==> src/rtl/nexi_uart_pkg.sv <==
// Shared definitions for the UART receive path: byte width and RX controller state encoding.
package nexi_uart_pkg;

  localparam int UART_DATA_W = 8;

  typedef enum logic [1:0] {
    RX_IDLE    = 2'd0,
    RX_CAPTURE = 2'd1,
    RX_ACK     = 2'd2,
    RX_ERR     = 2'd3
  } rx_state_e;

endpackage

==> src/rtl/nexi_sync_fifo.sv <==
// Single-clock FIFO with exact occupancy; push and pop in the same cycle are both honoured,
// including at full. Depth must be a power of two (>= 2).
module nexi_sync_fifo #(
  parameter int DATA_W = 8,
  parameter int DEPTH  = 8
) (
  input  logic                     clk,
  input  logic                     rst,
  input  logic                     push_i,
  input  logic [DATA_W-1:0]        wdata_i,
  input  logic                     pop_i,
  output logic [DATA_W-1:0]        rdata_o,
  output logic                     full_o,
  output logic                     empty_o,
  output logic [$clog2(DEPTH):0]   level_o
);

  localparam int AW = $clog2(DEPTH);
  localparam logic [AW:0] LVL_FULL = (AW+1)'(DEPTH);

  logic [DATA_W-1:0] mem_q [DEPTH];
  logic [AW-1:0]     wr_ptr_q, wr_ptr_d;
  logic [AW-1:0]     rd_ptr_q, rd_ptr_d;
  logic [AW:0]       level_q, level_d;
  logic              do_push, do_pop;

  assign empty_o = (level_q == '0);
  assign full_o  = (level_q == LVL_FULL);
  assign level_o = level_q;
  assign rdata_o = mem_q[rd_ptr_q];

  // A pop at full frees the slot the concurrent push needs.
  assign do_pop  = pop_i & ~empty_o;
  assign do_push = push_i & (~full_o | do_pop);

  always_comb begin
    wr_ptr_d = wr_ptr_q;
    rd_ptr_d = rd_ptr_q;
    level_d  = level_q;
    if (do_push) wr_ptr_d = wr_ptr_q + 1'b1;
    if (do_pop)  rd_ptr_d = rd_ptr_q + 1'b1;
    case ({do_push, do_pop})
      2'b10:   level_d = level_q + 1'b1;
      2'b01:   level_d = level_q - 1'b1;
      default: level_d = level_q;
    endcase
  end

  always_ff @(posedge clk) begin
    if (rst) begin
      wr_ptr_q <= '0;
      rd_ptr_q <= '0;
      level_q  <= '0;
    end else begin
      wr_ptr_q <= wr_ptr_d;
      rd_ptr_q <= rd_ptr_d;
      level_q  <= level_d;
    end
  end

  always_ff @(posedge clk) begin
    if (do_push) mem_q[wr_ptr_q] <= wdata_i;
  end

endmodule

==> src/rtl/nexi_uart_rx_ctrl.sv <==
// UART RX controller: four-phase data_ready/read_ack handshake with the RX core, drains bytes into
// a FIFO exposed as a valid/ready stream. Optional byte/drop counters under NEXI_UART_RX_CTRL_STATS_EN.
module nexi_uart_rx_ctrl
  import nexi_uart_pkg::*;
#(
  parameter int FIFO_DEPTH  = 8,
  parameter int IRQ_THRESH  = 1,
  parameter int ACK_TIMEOUT = 1024
) (
  input  logic                         clk,
  input  logic                         rst,
  input  logic                         enable,
  input  logic [UART_DATA_W-1:0]       rx_data,
  input  logic                         rx_data_ready,
  output logic                         rx_read_ack,
  output logic [UART_DATA_W-1:0]       out_data,
  output logic                         out_valid,
  input  logic                         out_ready,
  output logic [$clog2(FIFO_DEPTH):0]  fifo_level,
  output logic                         overrun,
  output logic                         ack_err,
  input  logic                         clr_status,
  output logic                         irq
`ifdef NEXI_UART_RX_CTRL_STATS_EN
  ,
  output logic [15:0]                  stat_rx_cnt,
  output logic [15:0]                  stat_drop_cnt
`endif
);

  localparam int LW = $clog2(FIFO_DEPTH) + 1;
  localparam int CW = $clog2(ACK_TIMEOUT) + 1;
  localparam logic [CW-1:0] CNT_LAST = CW'(ACK_TIMEOUT - 1);
  localparam logic [LW-1:0] IRQ_LVL  = LW'(IRQ_THRESH);

  rx_state_e     state_q, state_d;
  logic [CW-1:0] cnt_q, cnt_d;
  logic          dr_meta_q, dr_s_q;
  logic          ack_q;
  logic          overrun_q, overrun_d;
  logic          ack_err_q, ack_err_d;
  logic          capture, err_set, pop, drop, fifo_full, fifo_empty;

  always_ff @(posedge clk) begin
    if (rst) begin
      dr_meta_q <= 1'b0;
      dr_s_q    <= 1'b0;
    end else begin
      dr_meta_q <= rx_data_ready;
      dr_s_q    <= dr_meta_q;
    end
  end

  always_comb begin
    state_d = state_q;
    cnt_d   = cnt_q;
    capture = 1'b0;
    err_set = 1'b0;
    case (state_q)
      RX_IDLE: begin
        if (enable & dr_s_q) state_d = RX_CAPTURE;
      end
      RX_CAPTURE: begin
        capture = 1'b1;
        cnt_d   = '0;
        state_d = RX_ACK;
      end
      RX_ACK: begin
        cnt_d = cnt_q + 1'b1;
        if (!dr_s_q) begin
          state_d = RX_IDLE;
        end else if (cnt_q == CNT_LAST) begin
          state_d = RX_ERR;
          err_set = 1'b1;
        end
      end
      RX_ERR: begin
        if (!dr_s_q) state_d = RX_IDLE;
      end
      default: state_d = RX_IDLE;
    endcase
  end

  always_ff @(posedge clk) begin
    if (rst) begin
      state_q <= RX_IDLE;
      cnt_q   <= '0;
      ack_q   <= 1'b0;
    end else begin
      state_q <= state_d;
      cnt_q   <= cnt_d;
      ack_q   <= (state_d == RX_ACK);
    end
  end

  assign rx_read_ack = ack_q;

  assign pop  = out_ready & ~fifo_empty;
  assign drop = capture & fifo_full & ~pop;

  // A set event in the same cycle as clr_status keeps the flag set.
  assign overrun_d = (overrun_q & ~clr_status) | drop;
  assign ack_err_d = (ack_err_q & ~clr_status) | err_set;

  always_ff @(posedge clk) begin
    if (rst) begin
      overrun_q <= 1'b0;
      ack_err_q <= 1'b0;
    end else begin
      overrun_q <= overrun_d;
      ack_err_q <= ack_err_d;
    end
  end

  nexi_sync_fifo #(
    .DATA_W (UART_DATA_W),
    .DEPTH  (FIFO_DEPTH)
  ) u_fifo (
    .clk     (clk),
    .rst     (rst),
    .push_i  (capture),
    .wdata_i (rx_data),
    .pop_i   (pop),
    .rdata_o (out_data),
    .full_o  (fifo_full),
    .empty_o (fifo_empty),
    .level_o (fifo_level)
  );

  assign out_valid = ~fifo_empty;
  assign overrun   = overrun_q;
  assign ack_err   = ack_err_q;
  assign irq       = (fifo_level >= IRQ_LVL) | overrun_q | ack_err_q;

`ifdef NEXI_UART_RX_CTRL_STATS_EN
  logic [15:0] rx_cnt_q, drop_cnt_q;

  function automatic logic [15:0] stat_next(input logic [15:0] cur, input logic clr,
                                            input logic inc);
    logic [15:0] base;
    base = clr ? 16'd0 : cur;
    return (inc && (base != 16'hFFFF)) ? base + 16'd1 : base;
  endfunction

  always_ff @(posedge clk) begin
    if (rst) begin
      rx_cnt_q   <= '0;
      drop_cnt_q <= '0;
    end else begin
      rx_cnt_q   <= stat_next(rx_cnt_q, clr_status, capture & ~drop);
      drop_cnt_q <= stat_next(drop_cnt_q, clr_status, drop);
    end
  end

  assign stat_rx_cnt   = rx_cnt_q;
  assign stat_drop_cnt = drop_cnt_q;
`endif

endmodule
==> config.mk <==
export PLATFORM = asap7
export DESIGN_NAME = nexi_uart_rx_ctrl
export DESIGN_NICKNAME = d
export VERILOG_FILES = /design/src/rtl/nexi_uart_pkg.sv /design/src/rtl/nexi_sync_fifo.sv /design/src/rtl/nexi_uart_rx_ctrl.sv
export SDC_FILE = /design/constraint.sdc
export NUM_CORES = 1
export LEC_CHECK = 0
export BUFFER_PORTS_ARGS = -buffer_cell BUFx2_ASAP7_75t_R
export CAP_MARGIN = 20
export CORE_MARGIN = 3
export CORE_UTILIZATION = 45
export CORNER = BC
export DETAILED_ROUTE_END_ITERATION = 7
export PLACE_DENSITY_LB_ADDON = 0.25
export RECOVER_POWER = 50
export SETUP_SLACK_MARGIN = 2.0
export SKIP_LAST_GASP = 1
export SLEW_MARGIN = 20
export SYNTH_ARGS = -nofsm -noshare
export SYNTH_HDL_FRONTEND = slang
export SYNTH_SLANG_ARGS = --single-unit
==> constraint.sdc <==
# times in ps, capacitances in fF
create_clock -name clk -period 411 [get_ports clk]
set_clock_uncertainty 20 [all_clocks]
set_input_delay 41.1 -clock clk [delete_from_list [all_inputs] [get_ports clk]]
set_output_delay 41.1 -clock clk [all_outputs]
set_load 1 [all_outputs]
==> impl_metrics.csv <==
group,metric,value,unit
outcome,status,"finished, final reports clean",
routing,drc_errors,0,
min_path,whs_path_depth,3,
clock_tree,clk-insertion-delay-late,48,ps
sta,worst_slew_pin_slew,117.2,ps
clock_tree,postCtsSetupBuffers,0,
logic_synthesis,synth.top_cell.area_share,0.4140,
critical_path,r2r_cells,5,
sta,fmax,2938,MHz
logic_synthesis,yosysMostFrequentCell,"DFFHQNx1",
clock_tree,clk_pin_slew,22,ps
global_routing,overflow,0,
floorplanning,dieHeight,18.19,um
placed_design,gp_congestion,0.5371,
critical_path,slowest_stage,"INVx1",
clock_tree,htree_num_levels,3,
global_routing,grt_pass1_wl,1.934,mm
layout,multi_input_area,32.63,sq um
power_and_ir_drop,powerDensity,12400,mW/mm^2
power_and_ir_drop,power,0.8753,mW
logic_synthesis,async_reset_ff_frac,0,
sta,hold_viol,0,
critical_path,critPathBufInv,3,
layout,diodes,0,
min_path,worstHoldStart,"rx_data[1]",
critical_path,worstSetupEndpointType,"primary output",
routing,wl_per_cell,1.921,um
critical_path,reg2reg_slack,114,ps
placed_design,post-dp-hpwl,866.9,um
global_routing,track_usage,0.04512,
clock_tree,cts-root-buf,"BUFx4",
min_path,whs_endpoint,"u_fifo.mem_q[6][1]",
power_and_ir_drop,max-vdd-ir-drop,2.799,mV
routing,ant_nets,0,
floorplanning,rows,44,
logic_synthesis,synth.ff_latch_count,95,
logic_synthesis,synth.avg_cell_area,0.1297,sq um
sta,period_needed,340.4,ps
logic_synthesis,yosysWarnings,1,
placed_design,place_area,67.64,sq um
clock_tree,cts_hold_buf,15,
global_routing,grt_pass1_vias,3879,
clock_tree,cts_tree,"done",
critical_path,slowest_delay,55,ps
floorplanning,die_w,18.19,um
routing,drt_iter0_drc,143,
placed_design,place_worst_setup_slack,122.0,ps
logic_synthesis,ys_seq_area_frac,0.4140,
critical_path,crit_fanout,33,
floorplanning,ios,31,
routing,firstDrtPassIters,3,
logic_synthesis,synth_common_cells,"DFFHQNx1, NAND2x1, INVx1",
clock_tree,numCtsBuffers,9,
run,cap_viol_max_count,0,
critical_path,regToRegEndpoint,"u_fifo.mem_q[7][3]",
sta,fin_crit_sh,0.8282,
routing,routed-via-count,4266,
sta,slew_headroom,0.6337,
logic_synthesis,synthTopCellsByArea,"DFFHQNx1, NAND2x1, OA21x2",
logic_synthesis,syn-num-nets,530,
floorplanning,core_area,144.3,sq um
min_path,hp-class,"in -> reg",
power_and_ir_drop,cellLeakagePower,43.57,nW
sta,setup_ws,70.61,ps
critical_path,crit_required,350,ps
layout,fill_cells,779,
critical_path,cpLargestDelayFamily,"buffers and inverters",
sta,slew_violations,0,
sta,setup_viol,0,
logic_synthesis,synth_top_cell_by_area,"DFFHQNx1",
placed_design,port_buffers,30,
floorplanning,start_util,0.4635,
clock_tree,clk_path_buf_depth,2,
logic_synthesis,syn_inst,516,
logic_synthesis,netlist_area,66.91,sq um
routing,vias_per_cell,6.750,
layout,drive_gt1_frac,0.3180,
logic_synthesis,synth.distinct_cells,35,
sta,finalSetupTns,0,ps
clock_tree,post_cts_resized,0,
layout,area_growth,5.491,%
critical_path,critPathArrivalTime,279,ps
global_routing,grt_max_degree,34,
critical_path,worstPathCellList,"BUFx3 > INVx1 > OA211x2 > OR3x1 > OA21x2 > BUFx2",
critical_path,crit_type,"reg -> out",
sta,rsz0062_at_grt,"false",
critical_path,start_kind,"flop",
layout,register_area,27.70,sq um
logic_synthesis,ys.flop_type,"DFFHQNx1",
layout,final_nets,553,
floorplanning,dieArea,331.0,sq um
clock_tree,clock-sinks,95,
critical_path,regToRegStartpoint,"state_q[0]",
routing,routed_wl,1.214,mm
layout,final_area,70.58,sq um
-- power by group --
group	internal, mW	switching [mW]
clock	0.107	0.120
sequential	0.376	0.0277
combinational	0.145	0.101
-- per-stage QoR --
step	hold slack [ps]	util	instances
detailed placement	13.27	0.4686	601
floorplan	12.84	-	516
global route	2.487	0.4890	632
global placement	13.34	0.4686	601
CTS	3.564	0.4894	632
finish	5.208	0.4890	632
-- worst max-delay path by stage --
stage	cells after the start	endpoint	from
after floorplan	7	u_fifo.mem_q[7][7]	state_q[0]
after global placement	5	u_fifo.mem_q[3][1]	state_q[0]
after detailed placement	5	u_fifo.mem_q[3][2]	state_q[0]
after CTS	6	out_data[4]	flop
after global routing	6	out_data[5]	flop
final	6	out_data[4]	flop
-- state kept, by name (all words and copies together) (netlist names), named ones only --
register	flops
u_fifo.wr_ptr_q	3
cnt_q	11
state_q	2
u_fifo.mem_q	64
ack_err	1
u_fifo.rd_ptr_q	3
overrun	1
dr_s_q	1
dr_meta_q	1
rx_read_ack	1
u_fifo.level_o	4
-- metal layers --
metal	vias up	wire length [um]	global-route usage
M1	1766	-	-
M2	2324	529	0.1029
M3	148	562	0.08354
M4	28	90	0.01814
M5	0	31	0.01506
M6	0	0	0
M7	-	0	0
-- layout by cell type, fill, tap and decap left out --
master and instances:
BUFx2 45, OR3x1 14, AOI21x1 4, OA211x2 26
INVx1 53, NOR3x1 1, NOR2x1 46, INVx3 4
AO32x1 1, OAI21x1 10, NAND2x1 63, OR4x1 6
AND3x2 1, BUFx12 3, AO22x1 1, OA21x2 50
NAND3x1 1, BUFx4 9, AND2x2 12, XNOR2x2 5
AOI211x1 2, DFFHQNx1 95, OR5x1 8, OAI22x1 1
XOR2x2 1, AND4x1 5, BUFx3 2, AO21x1 43
AND2x4 1, OR4x2 1, OR2x2 11, OR3x4 1
AO221x1 2, NAND2x2 1, AND3x1 15
-- cell families (layout without fill, tap and decap cells) --
family          Yosys count  after routing  share of synthesized area
buf+inv                  88            116                    0.09741
simple gates            187            187                     0.2565
xor+xnor                  6              6                    0.01438
compound gates          140            140                     0.2177
flops                    95             95                     0.4140
-- layout make-up --
class	count	area share
tap	88	0.03636
multi-input combinational	333	0.4623
clock inverter	4	0.004131
inverter	53	0.03284
clock buffer	12	0.02293
sequential	95	0.3925
timing repair buffer	47	0.04896
-- worst reg2reg max path: cells and delay by family, from the launching register on --
family / cells / stage delay, ps
and+or+nand+nor: 3 / 142
AOI/OAI and AO/OA: 1 / 18
buffers and inverters: 1 / 43
DFF: 1 / 66
(Power assumes the default switching activity.)
